### config.mk
export PLATFORM = asap7
export DESIGN_NAME = usb_data_buffer_flat
export DESIGN_NICKNAME = d
export VERILOG_FILES = /design/src/rtl/usb_data_buffer_if.sv /design/src/rtl/usb_data_buffer.sv /design/src/flat_wrapper.sv
export SDC_FILE = /design/constraint.sdc
export NUM_CORES = 1
export LEC_CHECK = 0
export BUFFER_PORTS_ARGS = -buffer_cell BUFx2_ASAP7_75t_R
export CAP_MARGIN = 20
export CORE_UTILIZATION = 25
export CORNER = BC
export CTS_CLUSTER_DIAMETER = 8
export CTS_CLUSTER_SIZE = 40
export DETAILED_ROUTE_END_ITERATION = 8
export PLACE_DENSITY = 0.45
export SYNTH_ARGS = -nofsm -noshare
export SYNTH_HDL_FRONTEND = slang
export SYNTH_SLANG_ARGS = --single-unit
### constraint.sdc
# times in ps, capacitances in fF
create_clock -name clk -period 950 [get_ports clk]
set_input_delay 142.5 -clock clk [delete_from_list [all_inputs] [get_ports clk]]
set_output_delay 142.5 -clock clk [all_outputs]
set_load 1 [all_outputs]
### src/rtl/usb_data_buffer_if.sv
`default_nettype none
// +----------------------------------------------------------------------------+
// | Module      : usb_data_buffer_if                                           |
// | Description : Handshake/bus bundle for the shared USB data buffer.         |
// |               master modport = register block / USB stages (drivers)       |
// |               slave  modport = usb_data_buffer                             |
// |               Signals: clear, store_tx_data/tx_data, get_rx_data/rx_data,  |
// |               store_rx_packet_data/rx_packet_data,                         |
// |               get_tx_packet_data/tx_packet_data, buffer_occupancy,         |
// |               overflow, underflow.                                         |
// | Revision    : 1.0  initial release                                         |
// +----------------------------------------------------------------------------+
interface usb_data_buffer_if #(
  parameter int DEPTH = 64,
  parameter int WIDTH = 8
);
  localparam int AW = $clog2(DEPTH);

  logic             clear;
  logic             store_tx_data;
  logic [WIDTH-1:0] tx_data;
  logic             get_rx_data;
  logic [WIDTH-1:0] rx_data;
  logic             store_rx_packet_data;
  logic [WIDTH-1:0] rx_packet_data;
  logic             get_tx_packet_data;
  logic [WIDTH-1:0] tx_packet_data;
  logic [AW:0]      buffer_occupancy;
  logic             overflow;
  logic             underflow;

  modport master (
    output clear, store_tx_data, tx_data, get_rx_data,
           store_rx_packet_data, rx_packet_data, get_tx_packet_data,
    input  rx_data, tx_packet_data, buffer_occupancy, overflow, underflow
  );

  modport slave (
    input  clear, store_tx_data, tx_data, get_rx_data,
           store_rx_packet_data, rx_packet_data, get_tx_packet_data,
    output rx_data, tx_packet_data, buffer_occupancy, overflow, underflow
  );
endinterface
`default_nettype wire

### src/rtl/usb_data_buffer.sv
`default_nettype none
// +----------------------------------------------------------------------------+
// | Module      : usb_data_buffer                                              |
// | Description : Shared DEPTH x WIDTH circular buffer between the AHB-lite    |
// |               register block and the USB RX/TX packet stages.              |
// |               Ports: clk, rst (sync, active-high), bus (slave modport of   |
// |               usb_data_buffer_if: push/pop strobes and bytes, show-ahead   |
// |               head outputs, occupancy, sticky error flags).                |
// |               Optional feature macro USB_DATA_BUFFER_ERR_FLAGS_EN enables  |
// |               the sticky overflow/underflow flags; otherwise they read 0.  |
// | Revision    : 1.0  initial release                                         |
// +----------------------------------------------------------------------------+
module usb_data_buffer #(
  parameter int DEPTH = 64,
  parameter int WIDTH = 8
) (
  input wire               clk,
  input wire               rst,
  usb_data_buffer_if.slave bus
);
  localparam int          AW      = $clog2(DEPTH);
  localparam logic [AW:0] PTR_ONE = {{AW{1'b0}}, 1'b1};

  // Storage has no reset; only the pointers define what is valid.
  logic [WIDTH-1:0] mem [DEPTH];

  logic [AW:0]      wptr_q, wptr_d;
  logic [AW:0]      rptr_q, rptr_d;
  logic [AW:0]      occ_q, occ_d;

  logic             w_full, w_empty;
  logic             w_push, w_pop;
  logic             w_do_push, w_do_pop;
  logic             w_we;
  logic [WIDTH-1:0] w_wdata;
  logic [WIDTH-1:0] w_head;

  assign w_full  = (wptr_q[AW-1:0] == rptr_q[AW-1:0]) && (wptr_q[AW] != rptr_q[AW]);
  assign w_empty = (wptr_q == rptr_q);

  assign w_push  = bus.store_rx_packet_data | bus.store_tx_data;
  assign w_pop   = bus.get_rx_data | bus.get_tx_packet_data;

  // USB RX wins a push collision; the AHB byte is dropped.
  assign w_wdata = bus.store_rx_packet_data ? bus.rx_packet_data : bus.tx_data;

  // A pop while full frees the slot the same cycle, so the push may proceed.
  assign w_do_pop  = w_pop & ~w_empty;
  assign w_do_push = w_push & (~w_full | w_pop);

  always_comb begin
    wptr_d = wptr_q;
    rptr_d = rptr_q;
    w_we   = 1'b0;
    if (bus.clear) begin
      wptr_d = '0;
      rptr_d = '0;
    end else begin
      if (w_do_pop) begin
        rptr_d = rptr_q + PTR_ONE;
      end
      if (w_do_push) begin
        wptr_d = wptr_q + PTR_ONE;
        w_we   = 1'b1;
      end
    end
    occ_d = wptr_d - rptr_d;
  end

  always_ff @(posedge clk) begin
    if (rst) begin
      wptr_q <= '0;
      rptr_q <= '0;
      occ_q  <= '0;
    end else begin
      wptr_q <= wptr_d;
      rptr_q <= rptr_d;
      occ_q  <= occ_d;
    end
  end

  always_ff @(posedge clk) begin
    if (w_we && !rst) begin
      mem[wptr_q[AW-1:0]] <= w_wdata;
    end
  end

  // Show-ahead head; reads as zero whenever nothing is held.
  assign w_head             = mem[rptr_q[AW-1:0]];
  assign bus.rx_data        = w_empty ? '0 : w_head;
  assign bus.tx_packet_data = w_empty ? '0 : w_head;
  assign bus.buffer_occupancy = occ_q;

`ifdef USB_DATA_BUFFER_ERR_FLAGS_EN
  logic overflow_q, overflow_d;
  logic underflow_q, underflow_d;

  always_comb begin
    overflow_d  = overflow_q;
    underflow_d = underflow_q;
    if (bus.clear) begin
      overflow_d  = 1'b0;
      underflow_d = 1'b0;
    end else begin
      // A push collision always loses a byte, even when there is room.
      if ((bus.store_rx_packet_data & bus.store_tx_data) | (w_push & w_full & ~w_pop)) begin
        overflow_d = 1'b1;
      end
      if (w_pop & w_empty) begin
        underflow_d = 1'b1;
      end
    end
  end

  always_ff @(posedge clk) begin
    if (rst) begin
      overflow_q  <= 1'b0;
      underflow_q <= 1'b0;
    end else begin
      overflow_q  <= overflow_d;
      underflow_q <= underflow_d;
    end
  end

  assign bus.overflow  = overflow_q;
  assign bus.underflow = underflow_q;
`else
  assign bus.overflow  = 1'b0;
  assign bus.underflow = 1'b0;
`endif

endmodule
`default_nettype wire

### src/flat_wrapper.sv
// flat-port wrapper written by rule: the top's interface ports become plain ports
module usb_data_buffer_flat 
#(
  parameter int DEPTH = 64,
  parameter int WIDTH = 8
)
  (clk, rst, bus_clear, bus_store_tx_data, bus_tx_data, bus_get_rx_data, bus_store_rx_packet_data, bus_rx_packet_data, bus_get_tx_packet_data, bus_rx_data, bus_tx_packet_data, bus_buffer_occupancy, bus_overflow, bus_underflow);
  usb_data_buffer_if #(.DEPTH(DEPTH), .WIDTH(WIDTH)) bus_i ();
  input wire clk;
  input wire rst;
  input wire logic [$bits(bus_i.clear)-1:0] bus_clear;
  input wire logic [$bits(bus_i.store_tx_data)-1:0] bus_store_tx_data;
  input wire logic [$bits(bus_i.tx_data)-1:0] bus_tx_data;
  input wire logic [$bits(bus_i.get_rx_data)-1:0] bus_get_rx_data;
  input wire logic [$bits(bus_i.store_rx_packet_data)-1:0] bus_store_rx_packet_data;
  input wire logic [$bits(bus_i.rx_packet_data)-1:0] bus_rx_packet_data;
  input wire logic [$bits(bus_i.get_tx_packet_data)-1:0] bus_get_tx_packet_data;
  output wire logic [$bits(bus_i.rx_data)-1:0] bus_rx_data;
  output wire logic [$bits(bus_i.tx_packet_data)-1:0] bus_tx_packet_data;
  output wire logic [$bits(bus_i.buffer_occupancy)-1:0] bus_buffer_occupancy;
  output wire logic [$bits(bus_i.overflow)-1:0] bus_overflow;
  output wire logic [$bits(bus_i.underflow)-1:0] bus_underflow;
  assign bus_i.clear = bus_clear;
  assign bus_i.store_tx_data = bus_store_tx_data;
  assign bus_i.tx_data = bus_tx_data;
  assign bus_i.get_rx_data = bus_get_rx_data;
  assign bus_i.store_rx_packet_data = bus_store_rx_packet_data;
  assign bus_i.rx_packet_data = bus_rx_packet_data;
  assign bus_i.get_tx_packet_data = bus_get_tx_packet_data;
  assign bus_rx_data = bus_i.rx_data;
  assign bus_tx_packet_data = bus_i.tx_packet_data;
  assign bus_buffer_occupancy = bus_i.buffer_occupancy;
  assign bus_overflow = bus_i.overflow;
  assign bus_underflow = bus_i.underflow;
  usb_data_buffer #(.DEPTH(DEPTH), .WIDTH(WIDTH)) u_core (.clk(clk), .rst(rst), .bus(bus_i));
endmodule
# Word-level counts from Yosys, hierarchy flattened
# Memories as Yosys holds them, arrays and structs flattened. A register that Yosys moved wholly into a read port is not among the register bits.
# Cells that the tools add are included.
[totals]
mem_count = 1
in_bits = 23
out_inout_bits = 25
reg_bits = 21
mem_bits_rw = 512
[op_classes]
addsub = 3
muxes = 11
reduce_logical = 3
n_eq_ne = 3
bitwise = 7
[mem_list]
columns = ["memory", "depth", "width", "read_ports", "rd_clocked_by_memory_dff", "write_ports", "line", "text"]
rows = [
  ["u_core.mem", 64, 8, 1, 1, 1, "usb_data_buffer.sv:25", "logic [WIDTH-1:0] mem [DEPTH];"],
]
[ops]
columns = ["operator", "count"]
rows = [
  ["$mux 7", 4],
  ["$mux 8", 2],
  ["$add 7x1->7 const B", 2],
  ["$eq 7x7->1", 1],
  ["$sub 7x7->7", 1],
  ["$eq 6x6->1", 1],
  ["$mux 6", 1],
  ["$mux 1", 4],
  ["$or 1x1->1", 3],
  ["$and 1x1->1", 2],
  ["$logic_and 1x1->1", 2],
  ["$not 1->1", 2],
  ["$logic_not 1->1", 1],
  ["$ne 1x1->1", 1],
]

# Logic depth before layout (Yosys ltp)
# Gate-level depths: netlist (run 1).
[depth]
word_depth = 10
ltp_mapped = 14

# Worst setup path after synthesis (run 1)
# No wires, ideal clock.
[synth_path]
path_kind = "input to register"
start = "in bus_get_rx_data"
end = "reg u_core.occ_q[6] (netlist: u_core.bus.buffer_occupancy[6])"
path_slack_ps = 545.0
path_buffers = 0
setup_ps = 15.2
t_arrival_ps = 389.8
stages = 13
cell_sequence = "NOR2x1 -> AND4x2 -> AOI21x1 -> AND2x2 -> XNOR2x2 -> AND2x2 -> FAx1 -> INVx1 -> OA31x2 -> OA31x2 -> AO221x1 -> AO31x2 -> AND3x2"
[synth_via]
elab_chain_len = 6
[synth_rtl]
columns = ["item", "line", "text"]
rows = [
  ["from (decl)", "flat_wrapper.sv:14", "input wire logic [$bits(bus_i.get_rx_data)-1:0] bus_get_rx_data;"],
  ["$or 1x1->1", "usb_data_buffer.sv:42", "assign w_pop = bus.get_rx_data | bus.get_tx_packet_data;"],
  ["$or 1x1->1", "usb_data_buffer.sv:49", "assign w_do_push = w_push & (~w_full | w_pop);"],
  ["$and 1x1->1", "usb_data_buffer.sv:49", ""],
  ["$mux 7", "usb_data_buffer.sv:62", "if (w_do_push) begin"],
  ["$mux 7", "usb_data_buffer.sv:55", "if (bus.clear) begin"],
  ["net u_core.wptr_d[1]", "usb_data_buffer.sv:27", "logic [AW:0] wptr_q, wptr_d;"],
  ["$sub 7x7->7", "usb_data_buffer.sv:67", "occ_d = wptr_d - rptr_d;"],
  ["to (signal assigned)", "usb_data_buffer.sv:74", "occ_q <= '0;"],
  ["to (signal assigned)", "usb_data_buffer.sv:78", "occ_q <= occ_d;"],
  ["to (decl)", "usb_data_buffer.sv:29", "logic [AW:0] occ_q, occ_d;"],
]
# The timed path passes the listed nets, and every way through them passes these cells.
# A chain may end at the register's enable or synchronous reset.

# Worst setup path after layout (run 1)
[layout_path]
start = "reg u_core.rptr_q[0]"
end = "out bus_rx_data[2]"
[layout_via]
elab_chain_len = 2
[layout_rtl]
columns = ["item", "line", "text"]
rows = [
  ["from (decl)", "usb_data_buffer.sv:28", "logic [AW:0] rptr_q, rptr_d;"],
  ["from (signal assigned)", "usb_data_buffer.sv:77", "rptr_q <= rptr_d;"],
  ["$eq 7x7->1", "usb_data_buffer.sv:39", "assign w_empty = (wptr_q == rptr_q);"],
  ["$mux 8", "usb_data_buffer.sv:90", "assign bus.rx_data = w_empty ? '0 : w_head;"],
  ["to (decl)", "flat_wrapper.sv:18", "output wire logic [$bits(bus_i.rx_data)-1:0] bus_rx_data;"],
]
# No other way between the ends.

==> summary.txt, run 1 <==
Route
  • Routed len/inst: 2.95 um
  • Via Count: between 20000 and 30000
  • First-pass iteration count of the detailed router: 4
  • DRC violations left: 0
  • Final wirelength: just under 10 mm
  • Final antenna-violating net count: 0
  • Initial DRC count: 453
  • Via-to-Cell Ratio: about 7.8

Clock network
  • Htree depth: 2
  • Clock insertion delay at the later pin of the skew report: 76 ps
  • CTS clk-pin slew, worst paths: 12 ps
  • Clk buf depth: 3
  • CTS buffer count: 38
  • CTS tree: built
  • Post-CTS Resized: 0
  • Post-CTS Setup Inserts: 0
  • CTS sink cnt: 533
  • Root Buffer: BUFx8
  • Cts hold-fix bufs: 0

Setup path
  • Crit path capture type: output port
  • Critical path startpoint category: register
  • Family with the most delay on the worst path: compound AO/OA/AOI/OAI gates
  • CP most frequent cell: AO21x1
  • Critical path type: reg -> out
  • WP data arrival: 522 ps
  • WP buf/inv: 3
  • Slowest CP cell: DFFHQNx3
  • Slowest stage delay, CP: about 100 ps
  • Critical path fanouts, max: 102
  • Crit path cell chain: INVx3 -> BUFx6f -> AO21x1 -> AO21x1 -> AOI21x1 -> OR3x1 -> OA211x2 -> AO21x1 -> OA211x2 -> BUFx2
  • Worst Path Required: around 800 ps

Layout
  • Reg area: 155 um2
  • Final #Nets: just under 3000
  • Area grow syn2layout: 3.31%
  • Filler cell count: 6632
  • Antenna cells: 0
  • Post-Layout Inst Area: between 300 and 400 um2
  • Post-route insts no fill: 3253
  • Multi-input logic area: 202 um2
  • Share of cells above drive strength 1: 37.0%

STA
  • Unrepaired setup endpoints after global routing: no
  • Max Clock Skew: 8.07 ps
  • Max Slew Vio Count: 0
  • Fin. Hold Viols: 0
  • Final setup TNS: 0 ps
  • Final worst path period need: 665 ps
  • Max transition margin: 15.0%
  • Period utilization: 70.0%
  • Final setup fails: 0
  • Fmax: around 1500 MHz
  • Min Hold Slack: approximately 44 ps
  • Worst-margin pin slew: approximately 270 ps

Logic synthesis
  • Mapped Avg Cell Area: roughly 0.13 um2
  • Top cells by count, synth: NAND2x1, OA21x2, DFFHQNx1
  • Most area-hungry cell type in the Yosys netlist: DFFHQNx1
  • Cell with the most instances after synthesis: NAND2x1
  • Synth Warn #: 1
  • Synth top area share: between 40% and 50%
  • Count of different cell masters after synthesis: 40
  • Asr flop ratio synth: 0%
  • Top cells by area, synth: DFFHQNx1, OA21x2, NAND2x1, AO21x1, AND2x2
  • Synthesized instance count: 3028
  • Sequential share of the synthesized area: 40.5%
  • Synth Cell Area: 383 um2
  • Synth Register Bits: about 530
  • Top FF cell, synth: DFFHQNx1

Placement
  • Gpl congestion: 0.536
  • Placed cell areas: 379 um2
  • Cells after DPL: 3187
  • # port buffers: 45
  • Dpl hpwl: about 5.7 mm

Floorplanning
  • CORE AREA: 0.00152 mm2
  • Rows: 144
  • IO Count: 48
  • Initial Util: 25.2%
  • Die area: 0.00169 mm2
  • Chip height: 41.2 um
  • Die X: 41.2 um

Global routing
  • Vias in the first global route: 22400
  • M3 Use GR: between 10% and 20%
  • Largest net degree at the start of global routing: 116
  • Global Route Usage Sum: 6.64%
  • Grt total ovfl: 0
  • M2 usage: 16.4%
  • Top Usage Layer GRT: M2
  • Grt M4 use: 0.977%
  • First-pass GRT wire length: approximately 14 mm

Power
  • Max IR drop VDD: ~0.0016 V
  • Leak: 297 nW
  • Pwr Density: 4530 mW/mm2

Hold path
  • Worst hold path type: reg -> reg

Flow run
  • Max_cap viols: 0

Run status
  • Status: finished clean
[worst paths after layout]
check	endpoint	slack (ps)	cells past startpoint	from
min reg2reg	u_core.mem[40][3]	44	2	u_core.mem[40][3]
max	bus_rx_data[2]	285	10	u_core.rptr_q[0]
max reg2reg	u_core.mem[29][1]	496	8	u_core.rptr_q[1]
min	u_core.mem[40][3]	44	2	u_core.mem[40][3]
[cell usage in the layout, fill, tap and decap left out, drive strengths merged, types with 17 or more instances in the layout]
cell / instances
NAND2: 663
XNOR2: 18
OA211: 104
AND3: 26
INV: 133
AO32: 17
BUF: 117
AOI21: 45
OA21: 556
AND2: 204
AO21: 366
OR3: 52
DFFHQN: 533
[final cells by class]
type	count	share of cell area (%)
Clock buffer	50	3.51
Clock inverter	16	0.762
Inverter	122	1.37
Multi-Input combinational cell	2102	51.0
Sequential cell	533	39.3
Tap cell	361	2.66
Tie cell	2	0.0221
Timing Repair Buffer	67	1.39
[metal layers]
metal	vias up	share of wire [%]	routed length, um
M7	-	0	0
M2	14700	46	4390
M3	731	49	4680
M1	9734	-	-
M6	0	0	0
M4	107	3.8	367
M5	0	1.7	168
[power breakdown]
group / switching [mW] / leakage (nW) / internal, mW
Combinational: 0.0756 / 212 / 0.0531
Clock: 0.362 / 15.6 / 0.430
Sequential: 0.0106 / 70.0 / 0.865
Total: 0.448 / 297 / 1.35
[worst reg2reg max path, stage delays in order, from the launching register on]
cell and delay [ps]:
DFFHQNx3 55, BUFx6f 30, XNOR2x1 66, AND4x2 34
AOI21x1 18, AND3x1 23, AND3x1 68, NAND2x1 115
OA21x2 33
[cell families (layout without fill, tap and decap cells)]
family / count (synthesis) / after routing / synth area share, %
AOI/OAI and AO/OA: 1102 / 1102 / 28.9
xor gates and xnor gates: 22 / 22 / 0.951
and+or+nand+nor: 977 / 977 / 22.8
DFF: 533 / 533 / 40.5
adders and majority gates: 1 / 1 / 0.0532
buffers and inverters: 392 / 255 / 6.76
other: 1 / 2 / 0.0114
[through the flow]
stage                     util [%]  setup slack, ps  power (mW)
after CTS                     26.1              292        1.81
after global routing          26.1              257        1.84
after floorplan                  -              545        1.01
after global placement        24.9              380        1.03
after detailed placement      24.9              381        1.03
final                         26.1              285        1.80
[flip-flops by register name, summed over array words and instances (netlist names)]
| name | count |
|---|---|
| u_core.mem | 512 |
| u_core.bus.buffer_occupancy | 7 |
| u_core.rptr_q | 7 |
| u_core.wptr_q | 7 |
No activity file was read; power rests on OpenSTA's default activity.
==> run 2, diff against run 1 <==
PLACE_DENSITY = 0.46   (was 0.45)
clock period = 550 ps   (was 950 ps; I/O delays follow)
==> run 2 against run 1 <==
Against the previous run: final cell count up 1.1%; register-to-register slack got worse by 330 ps; clock power rose by 99%; largest cell class unchanged; design area is 2.2% higher; die area unchanged; core utilization increased by 0.56 points.
==> summary.txt, run 2 (synthesized netlist as in run 1, its figures left out) <==
Run status
  • Status: finished clean

Route
  • Via Count: around 26000
  • Final antenna-violating net count: 0
  • First-pass iteration count of the detailed router: 4
  • DRC violations left: 0
  • Initial DRC count: 485
  • Via-to-Cell Ratio: 7.77
  • Routed len/inst: 2.96 um
  • Final wirelength: between 9 and 10 mm

Layout
  • Most frequent cells in the layout: NAND2x1, OA21x2, DFFHQNx1
  • Area grow syn2layout: 5.53%
  • Largest register FFs: roughly 500
  • Antenna cells: 0
  • Final #Nets: 2917
  • Share of cells above drive strength 1: 37.7%
  • Filler cell count: around 6700
  • Commonest non-fill, non-tap cell in the layout: NAND2x1

Hold path
  • Hold Path Sink: u_core.bus.buffer_occupancy[0]
  • Worst hold path type: in -> reg
  • Hold Path Depth: 2
  • Hold path startpoint: rst

Global routing
  • Grt total ovfl: 0
  • Grt M4 use: ~1.1%
  • M3 Use GR: 13.7%
  • Largest net degree at the start of global routing: 65
  • M2 usage: 16.6%
  • Vias in the first global route: 22100
  • First-pass GRT wire length: 14.1 mm
  • Top Usage Layer GRT: M2
  • Global Route Usage Sum: ~6.7%

Clock network
  • CTS buffer count: 42
  • Post-CTS Resized: 0
  • CTS sink cnt: 533
  • Htree depth: 2
  • Clk buf depth: 3
  • Post-CTS Setup Inserts: 0
  • Clock insertion delay at the later pin of the skew report: 77 ps
  • CTS clk-pin slew, worst paths: around 14 ps
  • CTS tree: built
  • Root Buffer: BUFx8
  • Cts hold-fix bufs: 0

Power
  • Max IR drop VDD: 0.00265 V
  • Pwr Density: 8190 mW/mm2
  • Clock network fraction of total power: 47.6%
  • Net Sw Frac: between 20% and 30%
  • Power Internal: 2.44 mW
  • Comb pwr share: 6.9%
  • Sequential share of power: about 46%
  • P_sw: 874 uW
  • Leak: 304 nW

STA
  • Worst-margin pin slew: 242 ps
  • Final worst path period need: 528 ps
  • Max transition margin: 24.4%
  • Min Hold Slack: 26.0 ps
  • Final setup TNS: 0 ps
  • Final setup fails: 0
  • Max Clock Skew: about 11 ps
  • Unrepaired setup endpoints after global routing: no
  • Fin. Hold Viols: 0
  • Fmax: 1890 MHz
  • Max Slew Vio Count: 0
  • Period utilization: 96.1%

Setup path
  • WP buf/inv: 2
  • Slowest CP cell: DFFHQNx3
  • Internal reg-to-reg setup slack: ~170 ps
  • WP data arrival: 446 ps
  • Worst reg2reg path depth: 7
  • Family with the most delay on the worst path: compound AO/OA/AOI/OAI gates
  • Reg-to-Reg End: u_core.mem[29][5]
  • Worst Path Required: ~470 ps
  • Number of cells on the critical path: 8
  • Critical path startpoint category: register
  • Slowest stage delay, CP: between 70 and 80 ps
  • Critical path type: reg -> out
  • Critical path fanouts, max: 49
  • CP most frequent cell: OA211x2
  • Crit path cell chain: BUFx3 -> OA211x2 -> OA21x2 -> OR3x1 -> OA211x2 -> AO21x1 -> OA211x2 -> BUFx2
  • Crit path capture type: output port
  • Launch point of the worst reg-to-reg path: u_core.rptr_q[1]

Floorplanning
  • IO Count: 48
  • Die X: 41.2 um
  • Initial Util: 25.2%
  • Die area: 0.00169 mm2
  • CORE AREA: ~0.0015 mm2
  • Rows: around 140
  • Chip height: 41.2 um

Placement
  • Gpl congestion: 0.559
  • # port buffers: 45
  • Dpl hpwl: 5.95 mm

Flow run
  • Max_cap viols: 0
run 2: changes by cell type in the layout (fill, tap and decap cells not counted), sizes merged:
cell,delta
BUF,+25
CKINVDC,+13
INV,-3
run 2: power by group through the flow:
stage | Combinational (mW) | Clock, mW | Sequential (mW)
3_5_place_dp | 0.230 | 0 | 1.56
3_3_place_gp | 0.231 | 0 | 1.56
2_1_floorplan | 0.193 | 0 | 1.56
5_1_grt | 0.240 | 1.64 | 1.51
6_report | 0.228 | 1.58 | 1.51
4_1_cts | 0.231 | 1.60 | 1.51
run 2: routing by layer:
layer	up-vias	share of wire (%)	wire [um]
M7	-	0	0
M6	0	0	0
M5	0	1.8	173
M4	123	4.5	442
M3	840	48	4720
M2	14800	45	4410
M1	9798	-	-
run 2: how the worst max path moves through the flow:
stage	start	end	slack, ps
4_1_cts	u_core.rptr_q[1]	bus_rx_data[3]	39
2_1_floorplan	bus_get_rx_data	u_core.bus.buffer_occupancy[6]	205
5_1_grt	u_core.rptr_q[1]	bus_tx_packet_data[3]	8
3_3_place_gp	u_core.rptr_q[1]	bus_rx_data[3]	131
3_5_place_dp	u_core.rptr_q[1]	bus_rx_data[3]	129
6_report	u_core.rptr_q[1]	bus_tx_packet_data[2]	22
run 2: cell type report:
| class | count | area [um2] | share of cell area [%] |
|---|---|---|---|
| clock inverter | 26 | 7.60 | 1.88 |
| sequential | 533 | 155 | 38.4 |
| tie | 2 | 0.0875 | 0.0216 |
| multi-input combinational | 2102 | 202 | 50.0 |
| inverter | 122 | 5.42 | 1.34 |
| timing repair buffer | 90 | 8.15 | 2.01 |
| tap | 361 | 10.5 | 2.60 |
| clock buffer | 52 | 15.2 | 3.76 |
run 2: worst reg2reg max path, stage delays in order, from the launching register on:
cell	delay, ps
DFFHQNx3	78
XNOR2x1	29
AND4x2	32
AOI21x1	18
AND3x1	22
AND3x1	56
NAND2x1	96
OA21x2	36
run 2: stage by stage:
| stage | instances | util (%) | power, mW | setup slack (ps) | cell area, um2 |
|---|---|---|---|---|---|
| 3_5_place_dp | 3210 | 25.1 | 1.79 | 129 | 382 |
| 5_1_grt | 3288 | 26.6 | 3.39 | 8.21 | 405 |
| 2_1_floorplan | 3029 | - | 1.75 | 205 | 383 |
| 3_3_place_gp | 3210 | 25.1 | 1.79 | 131 | 382 |
| 4_1_cts | 3288 | 26.6 | 3.34 | 39.0 | 405 |
| 6_report | 3288 | 26.6 | 3.31 | 21.7 | 405 |
==> run 3, diff against run 2 <==
ABC_AREA = 1   (was default)
==> run 3 against run 2 <==
Against the previous run: via count rose by 1.3%; worst setup slack gained 8.5 ps; highest routed layer unchanged; sequential share of layout area fell by 0.14 points; largest power group unchanged; clock skew fell by 4.4 ps.
==> summary.txt, run 3 <==
Clock network
  • Root Buffer: BUFx8
  • CTS clk-pin slew, worst paths: 12 ps
  • Post-CTS Resized: 0
  • Cts hold-fix bufs: 0
  • CTS sink cnt: about 530
  • CTS tree: built
  • CTS buffer count: 43
  • Clk buf depth: 3
  • Clock insertion delay at the later pin of the skew report: 76 ps
  • Htree depth: 2
  • Post-CTS Setup Inserts: 0

Global routing
  • Grt total ovfl: 0
  • Largest net degree at the start of global routing: 83
  • Vias in the first global route: 21800
  • Global Route Usage Sum: 6.90%
  • First-pass GRT wire length: 14.3 mm

Logic synthesis
  • Top cells by area, synth: DFFHQNx1, AO21x1, NOR2x1, OA21x2, NAND2x1
  • Sequential share of the synthesized area: 40.0%
  • Complex-gate fraction of the synthesized area: 28.2%
  • Mapped Avg Cell Area: 0.122 um2
  • Xor/xnor share of the synthesized area: 1.10%
  • Main combinational cell family by area after synthesis: compound AO/OA/AOI/OAI gates
  • Most area-hungry cell type in the Yosys netlist: DFFHQNx1
  • Cell with the most instances after synthesis: AO21x1
  • Synthesized instance count: approximately 3200
  • Synth Warn #: 1
  • Top FF cell, synth: DFFHQNx1
  • Count of different cell masters after synthesis: 34
  • Simple-gate area share of the yosys netlist: 21.2%
  • Post-synthesis adder-cell area fraction: less than 1%
  • Top cells by count, synth: AO21x1, DFFHQNx1, NOR2x1
  • Asr flop ratio synth: 0%
  • Synth top area share: 40.0%
  • Synth Cell Area: 389 um2
  • Synth Register Bits: 533

Setup path
  • Critical path type: reg -> out
  • Worst Path Required: 468 ps
  • Slowest stage delay, CP: 77 ps
  • Critical path fanouts, max: 37
  • Slowest CP cell: DFFHQNx3
  • Crit path cell chain: INVx3 -> BUFx6f -> OA21x2 -> OA21x2 -> AO21x1 -> AO21x1 -> AO221x1 -> OAI21x1 -> NOR2x1 -> BUFx2
  • Crit path capture type: output port
  • WP buf/inv: 3
  • Critical path startpoint category: register
  • Family with the most delay on the worst path: compound AO/OA/AOI/OAI gates
  • WP data arrival: 437 ps

Layout
  • Antenna cells: 0
  • Final #Nets: just over 3000
  • Fin util: 26.3%
  • Share of cells above drive strength 1: 22.2%
  • Post-route insts no fill: 3467
  • Most frequent cells in the layout: AO21x1, DFFHQNx1, NOR2x1
  • Commonest non-fill, non-tap cell in the layout: AO21x1
  • Post-Layout Inst Area: 406 um2
  • Filler cell count: approximately 7000
  • Area grow syn2layout: 4.47%
  • Largest register FFs: 512

STA
  • Worst-margin pin slew: 251 ps
  • Final setup TNS: 0 ps
  • Fmax: 1920 MHz
  • Final worst setup slack: 30.2 ps
  • Max Slew Vio Count: 0
  • Fin. Hold Viols: 0
  • Min Hold Slack: 34.7 ps
  • Unrepaired setup endpoints after global routing: no
  • Final setup fails: 0
  • Max Clock Skew: 6.15 ps
  • Final worst path period need: between 500 and 600 ps
  • Period utilization: 94.5%
  • Max transition margin: 21.4%

Placement
  • Gpl congestion: 0.543
  • Pre-CTS setup slack: 129 ps
  • Cells after DPL: about 3400
  • # port buffers: 45
  • Dpl hpwl: approximately 6.3 mm
  • Placed cell areas: 385 um2

Route
  • Initial DRC count: 448
  • Final antenna-violating net count: 0
  • M4 routed WL: between 500 and 600 um
  • Via-to-Cell Ratio: approximately 7.5
  • Routed len/inst: around 2.9 um
  • DRT M2 WL: 4.72 mm
  • First-pass iteration count of the detailed router: 4
  • Top Layer Used: M5
  • Final wirelength: 10.1 mm
  • Routed M3 length: approximately 4.7 mm
  • Via Count: roughly 26000
  • DRC violations left: 0

Floorplanning
  • Die X: 41.4 um
  • Initial Util: between 20% and 30%
  • IO Count: 48
  • CORE AREA: between 0.0015 and 0.002 mm2
  • Rows: 145
  • Die area: 0.00172 mm2
  • Chip height: between 40 and 50 um

Run status
  • Status: finished clean

Power
  • Total power: 3.42 mW
  • Max IR drop VDD: just over 0.003 V
  • Pwr Density: 8430 mW/mm2
  • Leak: around 280 nW

Flow run
  • Max_cap viols: 0

Hold path
  • Worst hold path type: in -> reg
run 3: cell count changes in the layout (fill, tap and decap cells not counted), sizes merged, moves of 12 or more:
cell   previous run  this run
AO21            366       584
AO32             17         5
OA21            556       407
AO22              0        24
NOR2             13       523
INV             130       377
OAI21             2        23
AND2            204        25
OA211           104         7
AOI21            45        26
OR3              52         0
XOR2              4        17
AO221             2        42
NAND2           663       324
run 3: final timing paths:
check / to / from / slack [ps] / depth (start not counted)
setup / recovery: bus_rx_data[1] / u_core.rptr_q[0] / 30 / 10
hold / removal: u_core.bus.buffer_occupancy[1] / rst / 35 / 2
setup reg to reg: u_core.mem[1][1] / u_core.rptr_q[2] / 144 / 9
hold reg to reg: u_core.mem[38][6] / u_core.mem[38][6] / 45 / 2
run 3: layout make-up:
type | instances | area (um2) | share of cell area (%)
Tie cell | 2 | 0.0875 | 0.0215
Clock inverter | 29 | 5.80 | 1.43
Inverter | 359 | 15.7 | 3.88
Sequential cell | 533 | 155 | 38.3
Clock buffer | 51 | 15.2 | 3.75
Multi-Input combinational cell | 2049 | 196 | 48.3
Timing Repair Buffer | 81 | 6.84 | 1.68
Tap cell | 363 | 10.6 | 2.61
run 3: cells by family after synthesis:
group	Yosys count
compound gates	1119
simple gates	903
buf+inv	611
flops	533
xor+xnor	26
fa+ha+maj	1
other cells	1
run 3: layer usage:
metal,vias up,global-route usage (%)
M6,0,0
M5,0,0.930
M4,109,1.17
M2,14800,18.0
M7,-,0
M3,921,13.4
M1,10000,-
run 3: power by group:
group / total [mW] / switching (mW) / internal [mW]
clock network: 1.54 / 0.696 / 0.840
logic: 0.363 / 0.202 / 0.161
registers: 1.53 / 0.0169 / 1.51
total: 3.42 / 0.915 / 2.51
